### config.mk
export PLATFORM = ihp-sg13g2
export DESIGN_NAME = pet_stats_engine
export DESIGN_NICKNAME = d
export VERILOG_FILES = /design/src/rtl/pet_stats_engine.sv
export SDC_FILE = /design/constraint.sdc
export NUM_CORES = 1
export LEC_CHECK = 0
export BUFFER_PORTS_ARGS = -buffer_cell sg13g2_buf_4
export CORE_UTILIZATION = 55
export CTS_BUF_LIST = sg13g2_buf_2 sg13g2_buf_4 sg13g2_buf_8
export DETAILED_ROUTE_END_ITERATION = 16
export GPL_TIMING_DRIVEN = 0
export PLACE_DENSITY = 0.77
export SLEW_MARGIN = 0
export SYNTH_ARGS = -nofsm -noshare
export SYNTH_HDL_FRONTEND = slang
export SYNTH_SLANG_ARGS = --single-unit
### constraint.sdc
create_clock -name clk -period 3.3 [get_ports clk]
set_input_delay 0 -clock clk [delete_from_list [all_inputs] [get_ports clk]]
set_output_delay 0 -clock clk [all_outputs]
set_load 0.05 [all_outputs]
### src/rtl/pet_stats_engine.sv
// pet_stats_engine: virtual-pet stat channels with periodic decay, a command port and an AWAKE/SLEEP/DEAD FSM.
// Optional feature macro STATS_RANDOM_DECAY_EN: an LFSR picks a per-channel awake decay of 1 or 2.
module pet_stats_engine #(
    parameter int          NUM_STATS  = 5,
    parameter int          STAT_W     = 5,
    parameter logic [23:0] MAX_COUNT  = 24'd10_000_000,
    parameter int          LOW_THRESH = 4,
    parameter int          DEAD_TICKS = 8
) (
    input  logic                        clk,
    input  logic                        rst_n,
    input  logic                        cmd_valid,
    output logic                        cmd_ready,
    input  logic [1:0]                  cmd_op,
    input  logic [2:0]                  cmd_sel,
    input  logic [STAT_W-1:0]           cmd_amt,
    output logic [NUM_STATS*STAT_W-1:0] stats_flat,
    output logic                        tick,
    output logic                        is_sleeping,
    output logic                        alarm,
    output logic                        dead,
    output logic                        cmd_err
);

    localparam logic [1:0] ST_AWAKE = 2'd0;
    localparam logic [1:0] ST_SLEEP = 2'd1;
    localparam logic [1:0] ST_DEAD  = 2'd2;

    localparam logic [1:0] OP_ADD   = 2'b00;
    localparam logic [1:0] OP_SUB   = 2'b01;
    localparam logic [1:0] OP_SET   = 2'b10;
    localparam logic [1:0] OP_SLEEP = 2'b11;

    localparam int                HZ_W       = $clog2(DEAD_TICKS + 1);
    localparam int                ENERGY_LSB = (NUM_STATS - 1) * STAT_W;
    localparam logic [STAT_W-1:0] STAT_MAX   = '1;
    localparam logic [STAT_W-1:0] STAT_INIT  = {1'b1, {(STAT_W-1){1'b0}}};
    localparam logic [HZ_W-1:0]   HZ_LIMIT   = HZ_W'(DEAD_TICKS);

    logic [23:0]                  r_cnt;
    logic [1:0]                   r_state;
    logic [1:0]                   w_state_next;
    logic [NUM_STATS*STAT_W-1:0]  r_stats;
    logic [NUM_STATS*STAT_W-1:0]  w_stats_next;
    logic [HZ_W-1:0]              r_hz;
    logic [HZ_W-1:0]              w_hz_next;
    logic                         r_alarm;
    logic                         r_cmd_err;
    logic                         w_tick;
    logic                         w_accept;
    logic                         w_toggle;
    logic                         w_sel_bad;
    logic                         w_write;
    logic [NUM_STATS-1:0]         w_low;
    logic [STAT_W-1:0]            w_energy_next;
    logic [STAT_W-1:0]            w_hunger_next;

    // Saturating helpers widen by one bit so the carry/borrow is visible.
    function automatic logic [STAT_W-1:0] sat_add(input logic [STAT_W-1:0] a,
                                                  input logic [STAT_W-1:0] b);
        logic [STAT_W:0] sum;
        sum = {1'b0, a} + {1'b0, b};
        return sum[STAT_W] ? STAT_MAX : sum[STAT_W-1:0];
    endfunction

    function automatic logic [STAT_W-1:0] sat_sub(input logic [STAT_W-1:0] a,
                                                  input logic [STAT_W-1:0] b);
        logic [STAT_W:0] diff;
        diff = {1'b0, a} - {1'b0, b};
        return diff[STAT_W] ? '0 : diff[STAT_W-1:0];
    endfunction

    assign w_tick    = (r_cnt == MAX_COUNT - 24'd1);
    assign cmd_ready = (r_state != ST_DEAD);
    assign w_accept  = cmd_valid && cmd_ready;
    assign w_toggle  = w_accept && (cmd_op == OP_SLEEP);
    assign w_sel_bad = ({1'b0, cmd_sel} >= 4'(NUM_STATS));
    assign w_write   = w_accept && (cmd_op != OP_SLEEP) && !w_sel_bad;

    always_ff @(posedge clk or negedge rst_n) begin
        if (!rst_n) begin
            r_cnt <= '0;
        end else if (w_tick) begin
            r_cnt <= '0;
        end else begin
            r_cnt <= r_cnt + 24'd1;
        end
    end

`ifdef STATS_RANDOM_DECAY_EN
    logic [7:0] r_lfsr;

    always_ff @(posedge clk or negedge rst_n) begin
        if (!rst_n) begin
            r_lfsr <= 8'hA5;
        end else begin
            r_lfsr <= {r_lfsr[6:0], r_lfsr[7] ^ r_lfsr[5] ^ r_lfsr[4] ^ r_lfsr[3]};
        end
    end
`endif

    // Per channel: tick update first, then any command on the ticked value.
    for (genvar gi = 0; gi < NUM_STATS; gi++) begin : g_chan
        logic [STAT_W-1:0] w_cur;
        logic [STAT_W-1:0] w_dec;
        logic [STAT_W-1:0] w_ticked;
        logic [STAT_W-1:0] w_next;

        assign w_cur = r_stats[gi*STAT_W +: STAT_W];
`ifdef STATS_RANDOM_DECAY_EN
        assign w_dec = r_lfsr[gi] ? STAT_W'(2) : STAT_W'(1);
`else
        assign w_dec = STAT_W'(1);
`endif

        always_comb begin
            w_ticked = w_cur;
            if (w_tick && (r_state == ST_AWAKE)) begin
                w_ticked = sat_sub(w_cur, w_dec);
            end else if (w_tick && (r_state == ST_SLEEP) && (gi == NUM_STATS - 1)) begin
                w_ticked = sat_add(w_cur, STAT_W'(2));
            end
        end

        always_comb begin
            w_next = w_ticked;
            if (w_write && (cmd_sel == 3'(gi))) begin
                case (cmd_op)
                    OP_ADD:  w_next = sat_add(w_ticked, cmd_amt);
                    OP_SUB:  w_next = sat_sub(w_ticked, cmd_amt);
                    OP_SET:  w_next = cmd_amt;
                    default: w_next = w_ticked;
                endcase
            end
        end

        assign w_stats_next[gi*STAT_W +: STAT_W] = w_next;
        assign w_low[gi] = (w_cur < STAT_W'(LOW_THRESH));
    end

    assign w_energy_next = w_stats_next[ENERGY_LSB +: STAT_W];
    assign w_hunger_next = w_stats_next[STAT_W-1:0];

    always_comb begin
        w_hz_next = r_hz;
        if (r_state != ST_DEAD) begin
            if (w_hunger_next != '0) begin
                w_hz_next = '0;
            end else if (w_tick && (r_hz != HZ_LIMIT)) begin
                w_hz_next = r_hz + HZ_W'(1);
            end
        end
    end

    // Starvation overrides every other transition.
    always_comb begin
        w_state_next = r_state;
        case (r_state)
            ST_AWAKE: begin
                if (w_hz_next == HZ_LIMIT) begin
                    w_state_next = ST_DEAD;
                end else if (w_toggle || (w_tick && (w_energy_next == '0))) begin
                    w_state_next = ST_SLEEP;
                end
            end
            ST_SLEEP: begin
                if (w_hz_next == HZ_LIMIT) begin
                    w_state_next = ST_DEAD;
                end else if (w_toggle || (w_tick && (w_energy_next == STAT_MAX))) begin
                    w_state_next = ST_AWAKE;
                end
            end
            ST_DEAD:  w_state_next = ST_DEAD;
            default:  w_state_next = ST_AWAKE;
        endcase
    end

    always_ff @(posedge clk or negedge rst_n) begin
        if (!rst_n) begin
            r_state   <= ST_AWAKE;
            r_stats   <= {NUM_STATS{STAT_INIT}};
            r_hz      <= '0;
            r_alarm   <= 1'b0;
            r_cmd_err <= 1'b0;
        end else begin
            r_state   <= w_state_next;
            r_stats   <= w_stats_next;
            r_hz      <= w_hz_next;
            r_alarm   <= |w_low;
            r_cmd_err <= w_accept && (cmd_op != OP_SLEEP) && w_sel_bad;
        end
    end

    assign stats_flat  = r_stats;
    assign tick        = w_tick;
    assign is_sleeping = (r_state == ST_SLEEP);
    assign dead        = (r_state == ST_DEAD);
    assign alarm       = r_alarm;
    assign cmd_err     = r_cmd_err;

endmodule
==> run metrics, run 1 <==
core area 18,800 um^2; Yosys warning count 1; Nets 1,006; most common library cells after synthesis 102 x o21ai_1, 89 x nor2_1, 76 x nand2_1; Arr. time, crit path 3.27 ns; initial antenna violation count 0; Final min period 3.08 ns; slew margin rel. 77.1%; Total GRT Usage 12.6%; initial DRC count 723; Die Span X 174 um; CP Class reg -> reg; RSZ-0062 raised after global routing false; chip height 174 um; Avg Inst Size Synth 12.1 um^2; skew final 0.00915 ns; crit-path max FO 8; Worst VDD drop 0.00505 V; Inserted Clock Buffers 17; drt wl/cell 28.2 um; Layout area overhead 14.1%; top cells by area, synth dfrbpq_1 26%, o21ai_1 8.7%, a21oi_1 6.2%; Pins Over Slew Limit 0; DP HPWL 22,300 um; Yosys top cell by area dfrbpq_1; largest net degree at the start of global routing 17; drc violations 0; grt total ovfl 0; number of synthesized register bits 57; Clock transition at path regs 0.04 ns; Cell Pwr Density 237 nW/um^2; Root Buffer buf_4; CP Capture Type flop; fill cell count 1,028; tap cells 0; final setup TNS 0 ns; Synth Flop Type dfrbpq_1; syn nets 888; Setup crit start r_cnt[20]$_DFF_PN0_; Row Count 36; top-count cell post-synth o21ai_1; Yosys top cell area share 26.4%; Metal4 WL post-DR 3520 um; Detail Route Antenna Nets 0; multi-input logic area 6820 um^2; Metal2 wire length 12,500 um; layout cell share with drive strength beyond 1 8.02%; worst reg-to-reg path cell count 17; register area 2790 um^2; wire length on Metal3 11,800 um; WP data required 3.49 ns; DIE AREA 30,200 um^2; Critical Path Source Type flop; # Max-Cap Violations 0; Sink Count 57; worst-skew pair later-pin latency 0.33 ns; crit share post-route 93.4%; starting density of the core 56.3%; max-fanout violation count 1; Diodes inserted 0; failing checks fanout limit; Via density 7.26; Routed WL 28,100 um; Setup crit end r_hz[2]$_DFF_PN0_; library cells used by synthesis 35; Fmax achieved 0.325 GHz; setup violators final 0; Seq/Total Area, Yosys 26.4%; port bufs 38; via count 7,247; RD Place Congestion 0.522; RR Startpoint r_cnt[20]$_DFF_PN0_; Mapped Cells 875; Place WS 0.0894 ns; vias in the first global route 6,681; H-tree levels 4; top layer in use Metal5; Hold Fails Final Rpt 0; run status finished with violations; Hold Path Class in -> async; synthesized area 10,600 um^2; Bufs on Longest Clock Path 2; 1st-pass router iterations 4; capture point of the worst reg-to-reg path r_hz[2]$_DFF_PN0_; CTS tree built; Slew @ Worst Pin 0.575 ns; CTS-repair resized insts 0; Reg2Reg Setup Slack 0.22 ns; Static Leak 481 nW; post-route setup slack 0.219 ns; first-pass GRT wire length 44,500 um; # IOs 44
-- state kept, by name (all words and copies together), names as in the netlist --
register / cells
alarm: 1
cmd_err: 1
r_cnt: 24
r_hz: 4
r_state: 2
stats_flat: 25
-- worst min path at each step --
stage | start | to | slack, ns | depth (start not counted)
after floorplan | rst_n | alarm$_DFF_PN0_ | 0.1 | 0
after global placement | cmd_valid | cmd_err$_DFF_PN0_ | 0.22 | 3
after detailed placement | cmd_valid | cmd_err$_DFF_PN0_ | 0.22 | 3
after CTS | rst_n | stats_flat[15]$_DFF_PN0_ | 0.01 | 2
after global routing | rst_n | stats_flat[15]$_DFF_PN0_ | 0.007 | 2
final | rst_n | stats_flat[15]$_DFF_PN0_ | 0.01 | 2
-- metal layers --
metal   global-route usage (%)  vias up
Metal2                    31.9     3268
Metal5                   0.370        -
Metal1                       -     3351
Metal3                    18.4      601
Metal4                    1.33       27
-- layout by cell type, fill, tap and decap left out, types with 4 or more instances in the layout --
| cell type | count |
|---|---|
| buf_1 | 123 |
| o21ai_1 | 102 |
| nor2_1 | 89 |
| nand2_1 | 76 |
| a21oi_1 | 72 |
| inv_1 | 61 |
| dfrbpq_1 | 57 |
| nand3_1 | 54 |
| buf_4 | 42 |
| xnor2_1 | 42 |
| nor3_1 | 29 |
| nand4_1 | 26 |
| a221oi_1 | 25 |
| a21o_1 | 23 |
| buf_8 | 21 |
| nor4_1 | 16 |
| or2_1 | 15 |
| a22oi_1 | 15 |
| nand2b_1 | 14 |
| nor2b_1 | 11 |
| and3_1 | 11 |
| and2_1 | 11 |
| mux2_1 | 11 |
| xor2_1 | 10 |
| and4_1 | 9 |
| buf_2 | 7 |
| dlygate4sd3_1 | 5 |
| nor4_2 | 4 |
| or4_1 | 4 |
| nand3b_1 | 4 |
-- critical path, cell delays in order, from the launching register on --
cell and delay [ns]:
dfrbpq_1 0.23, nor2b_1 0.15, nand4_1 0.13, buf_1 0.16
nor4_1 0.51, buf_1 0.22, buf_1 0.21, nand4_1 0.15
a21o_1 0.15, a21oi_1 0.09, xnor2_1 0.12, o21ai_1 0.08
nor3_1 0.15, o21ai_1 0.11, nor4_2 0.18, buf_8 0.13
nand4_1 0.11, o21ai_1 0.07
-- timing repair --
item                                   CTS  global route
setup endpoints to repair                0             7
hold buffers                             5             0
endpoints found under the hold margin    4             0
setup buffers                            0             8
-- report_power, final --
part / total, mW / internal [mW] / switching, mW
registers: 1.07 / 1.03 / 0.0402
clock network: 0.604 / 0.371 / 0.233
logic: 1.18 / 0.426 / 0.756
-- metrics by stage --
step	area (um^2)	std cells	utilization, %	power (mW)	hold WS, ns
after floorplan	10600	875	-	1.90	0.0970
after global placement	11100	913	59.2	2.16	0.218
after detailed placement	11500	961	61.1	2.23	0.222
after CTS	12000	990	63.8	2.84	0.0117
after global routing	12100	998	64.2	3.00	0.00674
final	12100	998	64.2	2.86	0.0127
-- cell families (layout without fill, tap and decap cells) --
logic type,Yosys count,in the layout,share of synthesized area [%]
flops,57,57,26.4
buf+inv,136,259,9.30
compound gates,238,238,22.8
mux,12,12,2.07
xor+xnor,52,52,7.12
simple gates,380,380,32.4
-- cell type report --
cell class	instances	share of cell area, %
inverters	54	2.43
plain buffers	82	5.72
flip-flops and latches	57	23.1
clock inverters	7	0.315
clock buffers	17	3.24
multi-input cells	682	56.4
repair buffers	99	8.77
No activity file was read; power rests on OpenSTA's default activity.
==> inputs of run 2 (changes only) <==
- ABC_AREA: unset -> 1
- PLACE_DENSITY: 0.77 -> 0.78
- clock period: 3.3 -> 3.2 ns (I/O delays scaled with it)
==> run metrics, run 2 <==
Cell Pwr Density 163 nW/um^2 (-31%); cell family with most CP delay simple AND/OR/NAND/NOR gates; Synth Flop Type dfrbpq_1; worst reg-to-reg path cell count 29 (+12); RR Startpoint r_cnt[0]$_DFF_PN0_; CP Class reg -> reg; top cells by area, synth dfrbpq_1 32%, nand2_1 9.8%, nor2_1 8.6%; Static Leak 365 nW (-24%); # IOs 44 (unchanged); Clock transition at path regs 0.03 ns (about the same); via count 5,404 (-25%); Worst Path Buf+Inv 4 (unchanged); capture point of the worst reg-to-reg path r_state[0]$_DFFE_PN0P_; syn nets 768 (-14%); Die Span X 161 um (-7.5%); drc violations 0 (unchanged); post-route setup slack 0.258 ns (+0.0383 ns); largest net degree at the start of global routing 17 (unchanged); DIE AREA 25,900 um^2 (-14%); skew final 0.0123 ns (+0.00312 ns); Worst path max stage delay 0.26 ns (-0.25 ns); Setup crit start r_cnt[0]$_DFF_PN0_; crit share post-route 91.9% (-1.4 points); Hold Path Class in -> reg; Final min period 2.94 ns (-0.138 ns); grt total ovfl 0 (unchanged); synthesized area 8710 um^2 (-18%); port bufs 38 (unchanged); initial antenna violation count 0 (unchanged); worst-skew pair later-pin latency 0.34 ns (about the same); most common library cells after synthesis 118 x nand2_1, 114 x inv_1, 103 x nor2_1; tap cells 0 (unchanged); Root Buffer buf_4; Mapped Cells 755 (-14%); cell mode on critical path nand2_2; # Max-Cap Violations 0 (unchanged); failing checks fanout limit; Crit-path slowest cell o21ai_1; slew margin rel. 84.2% (+7.2 points); Sink Count 57 (unchanged); Fmax achieved 0.340 GHz (+4.7%); core area 15,200 um^2 (-19%); Largest register FFs 25 (unchanged); Routed WL 19,700 um (-30%); drt wl/cell 23.0 um (-19%); Layout area overhead 15.9%; Inserted Clock Buffers 17 (unchanged); CP Capture Type flop; Row Count 32 (-11%); H-tree levels 4 (unchanged); run status finished with violations; layout cell share with drive strength beyond 1 12.5% (+4.5 points); library cells used by synthesis 30 (-14%); number of synthesized register bits 57 (unchanged); top-count cell post-synth nand2_1; starting density of the core 57.5% (+1.1 points); crit-path max FO 8 (unchanged); DP HPWL 15,400 um (-31%); vias in the first global route 5,017 (-25%); chip height 161 um (-7.5%); WP data required 3.43 ns (-0.06 ns); RD Place Congestion 0.496 (-5.1%); most frequent cells in the layout 120 x inv_1, 117 x nand2_1, 102 x nor2_1, 57 x nand3_1, 57 x dfrbpq_1; Yosys top cell by area dfrbpq_1; max-fanout violation count 1 (unchanged); fill cell count 816 (-21%); Slew @ Worst Pin 0.395 ns (-0.180 ns); Nets 866 (-14%); Yosys warning count 1 (unchanged); Bufs on Longest Clock Path 2 (unchanged); first-pass GRT wire length 31,500 um (-29%); Total GRT Usage 10.5% (-2.0 points); Critical Path Source Type flop; Yosys top cell area share 32.1% (+5.7 points); Arr. time, crit path 3.17 ns (-0.10 ns); Critical Path Stages 29 (+12); Hold WS 0.0401 ns (+0.0274 ns); initial DRC count 363 (-50%); CTS tree built; Worst VDD drop 0.00376 V (-25%); Pins Over Slew Limit 0 (unchanged); Avg Inst Size Synth 11.5 um^2 (-4.7%); Setup crit end r_state[0]$_DFFE_PN0P_; most common cell after layout, fill and taps aside inv_1; Diodes inserted 0 (unchanged); 1st-pass router iterations 5 (+1); Seq/Total Area, Yosys 32.1% (+5.7 points); Reg2Reg Setup Slack 0.26 ns (+0.04 ns); setup violators final 0 (unchanged); Hold Fails Final Rpt 0 (unchanged); Detail Route Antenna Nets 0 (unchanged); Place WS 0.190 ns (+0.101 ns); Via density 6.30 (-13%)
-- run 2: cell types whose count changed after synthesis, moves of 16 or more --
| cell | previous run | this run |
|---|---|---|
| a221oi_1 | 25 | 0 |
| buf_1 | 70 | 6 |
| a21o_1 | 23 | 5 |
| o21ai_1 | 102 | 48 |
| nand2_1 | 76 | 118 |
| nand2_2 | 0 | 20 |
| nand4_1 | 26 | 9 |
| xnor2_1 | 42 | 26 |
| a21oi_1 | 72 | 52 |
| inv_1 | 54 | 114 |
-- run 2: cell families after synthesis --
logic type | after synthesis | share of synthesized area (%)
buf+inv | 133 | 9.25
xor+xnor | 32 | 5.33
compound gates | 122 | 13.4
simple gates | 411 | 39.9
flops | 57 | 32.1
-- run 2: worst register-to-register path: cells and delay by family, from the launching register on --
kind | cells | stage delay, ns
compound gates | 3 | 0.47
buf+inv | 4 | 0.44
flops | 1 | 0.21
simple gates | 22 | 1.71
-- run 2: repair_timing --
action | 4_1_cts | 5_1_grt
endpoints found under the hold margin | 10 | 0
setup buffers | 0 | 8
gates resized for setup | 0 | 4
setup endpoints to repair | 0 | 5
hold buffers | 10 | 0
-- run 2: layout make-up --
class	count	area (um^2)	area share, %
multi-input combinational	565	5120	50.7
sequential	57	2790	27.7
timing repair buffer	79	949	9.40
inverter	120	673	6.67
clock buffer	17	392	3.88
buffer	13	134	1.33
clock inverter	7	38.1	0.377
-- run 2: through the flow --
| stage | total power [mW] | TNS (ns) | std cells | area (um^2) | utilization [%] |
|---|---|---|---|---|---|
| CTS | 1.65 | 0 | 850 | 10000 | 66.1 |
| finish | 1.64 | 0 | 858 | 10100 | 66.6 |
| global route | 1.70 | -0.00451 | 858 | 10100 | 66.6 |
| global placement | 1.02 | 0 | 793 | 9260 | 61.1 |
| detailed placement | 1.03 | 0 | 816 | 9430 | 62.2 |
| floorplan | 0.988 | 0 | 755 | 8710 | - |
-- run 2: how the worst min path moves through the flow --
stage,start,to,cells past startpoint
6_report,cmd_amt[0],stats_flat[10]$_DFF_PN0_,5
5_1_grt,cmd_amt[0],stats_flat[10]$_DFF_PN0_,5
4_1_cts,cmd_amt[0],stats_flat[10]$_DFF_PN0_,5
3_5_place_dp,cmd_sel[2],cmd_err$_DFF_PN0_,3
3_3_place_gp,cmd_sel[2],cmd_err$_DFF_PN0_,3
2_1_floorplan,rst_n,alarm$_DFF_PN0_,0
-- run 2: power breakdown --
part / internal, mW / switching, mW
clock: 0.383 / 0.229
sequential: 0.909 / 0
combinational: 0.0429 / 0.0783
total: 1.34 / 0.308
-- run 2: metal layers --
layer	part of all wire (%)	global-route usage (%)	wire length (um)	vias to the layer above
Metal1	-	-	-	2690
Metal2	52	28.0	10300	2436
Metal3	40	15.2	7880	270
Metal4	7.5	0.473	1480	8
Metal5	0.096	0	19	-
==> inputs of run 3 (changes only) <==
- CAP_MARGIN: unset -> 5
- CORE_ASPECT_RATIO: unset -> 0.9
- clock period: 3.2 -> 3 ns (I/O delays scaled with it)
==> run metrics, run 3 (synthesized netlist as in run 2, its figures left out) <==
CP Class reg -> reg; fill cell count 846 (+3.7%); Total GRT Usage 10.9% (+0.34 points); setup violators final 0 (unchanged); Switch Pwr 331 uW (+7.6%); first-pass GRT wire length 32,500 um (+3.0%); post-layout util 66.3% (-0.27 points); # IOs 44 (unchanged); Switching Share 18.8% (+0.13 points); Layout area overhead 17.9%; layout cell share with drive strength beyond 1 14.6% (+2.1 points); Nets 878 (+1.4%); Clock transition at path regs 0.03 ns (about the same); Final Instance Area 10,300 um^2 (+1.7%); Static Leak 374 nW (+2.2%); Tot Pwr 1.76 mW (+6.9%); cell family with most CP delay simple AND/OR/NAND/NOR gates; internal power 1.42 mW (+6.7%); crit-path max FO 6 (-2); placed cells 815 (-0.12%); drc violations 0 (unchanged); Inserted Clock Buffers 17 (unchanged); Bufs on Longest Clock Path 2 (unchanged); Hold Fails Final Rpt 0 (unchanged); Worst path max stage delay 0.21 ns (-0.05 ns); Critical Path Source Type flop; final setup TNS 0 ns (unchanged); Hold Path Class in -> reg; tap cells 0 (unchanged); RD Place Congestion 0.497 (+0.28%); Worst VDD drop 0.0122 V (+230%); slew margin rel. 83.0% (-1.3 points); WP data required 3.21 ns (-0.22 ns); Post-DP Area 9420 um^2 (about the same); starting density of the core 56.3% (-1.2 points); Sink Count 57 (unchanged); DIE AREA 25,900 um^2 (about the same); Hold WS 0.0440 ns (+0.00388 ns); CP Capture Type flop; Worst Path Buf+Inv 4 (unchanged); via count 5,425 (+0.39%); 1st-pass router iterations 6 (+1); drt wl/cell 23.8 um (+3.5%); post-route setup slack 0.170 ns (-0.0876 ns); Die Span X 168 um (+4.2%); Crit-path slowest cell nand3_1; port bufs 38 (unchanged); crit share post-route 94.3% (+2.4 points); max-fanout violation count 1 (unchanged); core area 15,500 um^2 (+2.1%); most common cell after layout, fill and taps aside inv_1; Diodes inserted 0 (unchanged); cell mode on critical path nand2_2; combinational share of power 7.7% (+0.3 points); Cell Pwr Density 171 nW/um^2 (+5.1%); chip height 154 um (-4.0%); Place WS -0.0211 ns (-0.212 ns); Arr. time, crit path 3.04 ns (-0.13 ns); # Max-Cap Violations 0 (unchanged); Routed WL 20,700 um (+5.0%); H-tree levels 4 (unchanged); clock share of power 37.0% (-0.3 points); DP HPWL 16,100 um (+4.2%); grt total ovfl 0 (unchanged); Slew @ Worst Pin 0.427 ns (+0.0324 ns); initial DRC count 425 (+17%); most frequent cells in the layout 118 x inv_1, 109 x nand2_1, 99 x nor2_1, 57 x nand3_1, 56 x dfrbpq_1; Final Non-Filler Cells 870 (+1.4%); failing checks fanout limit; vias in the first global route 5,261 (+4.9%); Final min period 2.83 ns (-0.112 ns); CTS tree built; Fmax achieved 0.353 GHz (+4.0%); Detail Route Antenna Nets 0 (unchanged); Row Count 31 (-3.1%); largest net degree at the start of global routing 17 (unchanged); Largest register FFs 25 (unchanged); Root Buffer buf_4; Flop pwr share 55.3% (about the same); initial antenna violation count 0 (unchanged); worst-skew pair later-pin latency 0.33 ns (about the same); Pins Over Slew Limit 0 (unchanged); run status finished with violations; Via density 6.24 (-1.0%); skew final 0.00395 ns (-0.00832 ns)
## run 3: cell types whose count changed in the layout (fill, tap and decap cells not counted), moves of 3 or more
cell     previous run  this run
buf_1              35        45
nand2_1           117       109
nand2_2            21        29
a21oi_1            52        49
a21oi_2             4         7
nor2_1            102        99
nor2_2              5         8
## run 3: area by class of cell
type	count	area [um^2]	area share (%)
buffer	13	134	1.31
clock buffer	17	392	3.82
clock inverter	7	38.1	0.371
inverter	120	677	6.59
multi-input combinational	565	5180	50.4
sequential	57	2790	27.2
timing repair buffer	91	1050	10.2
## run 3: tightest hold or removal path, stage by stage
cell	delay (ns)
buf_1	0.08
nor2_1	0.08
o21ai_1	0.07
o21ai_1	0.05
a22oi_1	0.06
## run 3: power by group through the flow
stage	sequential [mW]	combinational, mW	clock, mW
5_1_grt	0.969	0.147	0.698
4_1_cts	0.969	0.127	0.656
3_3_place_gp	0.979	0.109	0
6_report	0.970	0.136	0.650
3_5_place_dp	0.979	0.121	0
2_1_floorplan	0.979	0.0745	0
## run 3: path summary, 6_finish.rpt
| path | startpoint | to | slack [ns] | depth (start not counted) |
|---|---|---|---|---|
| worst max-delay path | r_cnt[1]$_DFF_PN0_ | r_state[0]$_DFFE_PN0P_ | 0.17 | 27 |
| worst min-delay path | cmd_amt[0] | stats_flat[10]$_DFF_PN0_ | 0.04 | 5 |
| worst max register to register | r_cnt[1]$_DFF_PN0_ | r_state[0]$_DFFE_PN0P_ | 0.17 | 27 |
| worst min register to register | r_cnt[0]$_DFF_PN0_ | r_cnt[0]$_DFF_PN0_ | 0.27 | 1 |
| max in group asynchronous | rst_n | r_cnt[22]$_DFF_PN0_ | 2.43 | 4 |
| min in group asynchronous | rst_n | stats_flat[14]$_DFF_PN1_ | 0.06 | 2 |
## run 3: what timing repair did
action | 4_1_cts | 5_1_grt
gates resized for setup | 0 | 25
setup endpoints to repair | 1 | 12
pin swaps | 2 | 12
hold buffers | 10 | 0
setup buffers | 4 | 17
hold endpoints to repair | 9 | 0
## run 3: metal layers
metal	share of wire [%]	up-vias	wire length (um)	GRT usage (%)
Metal1	-	2710	-	-
Metal2	48	2442	9910	26.4
Metal3	45	262	9250	17.4
Metal4	7.0	11	1450	0.624
Metal5	0.36	-	74	0.0546
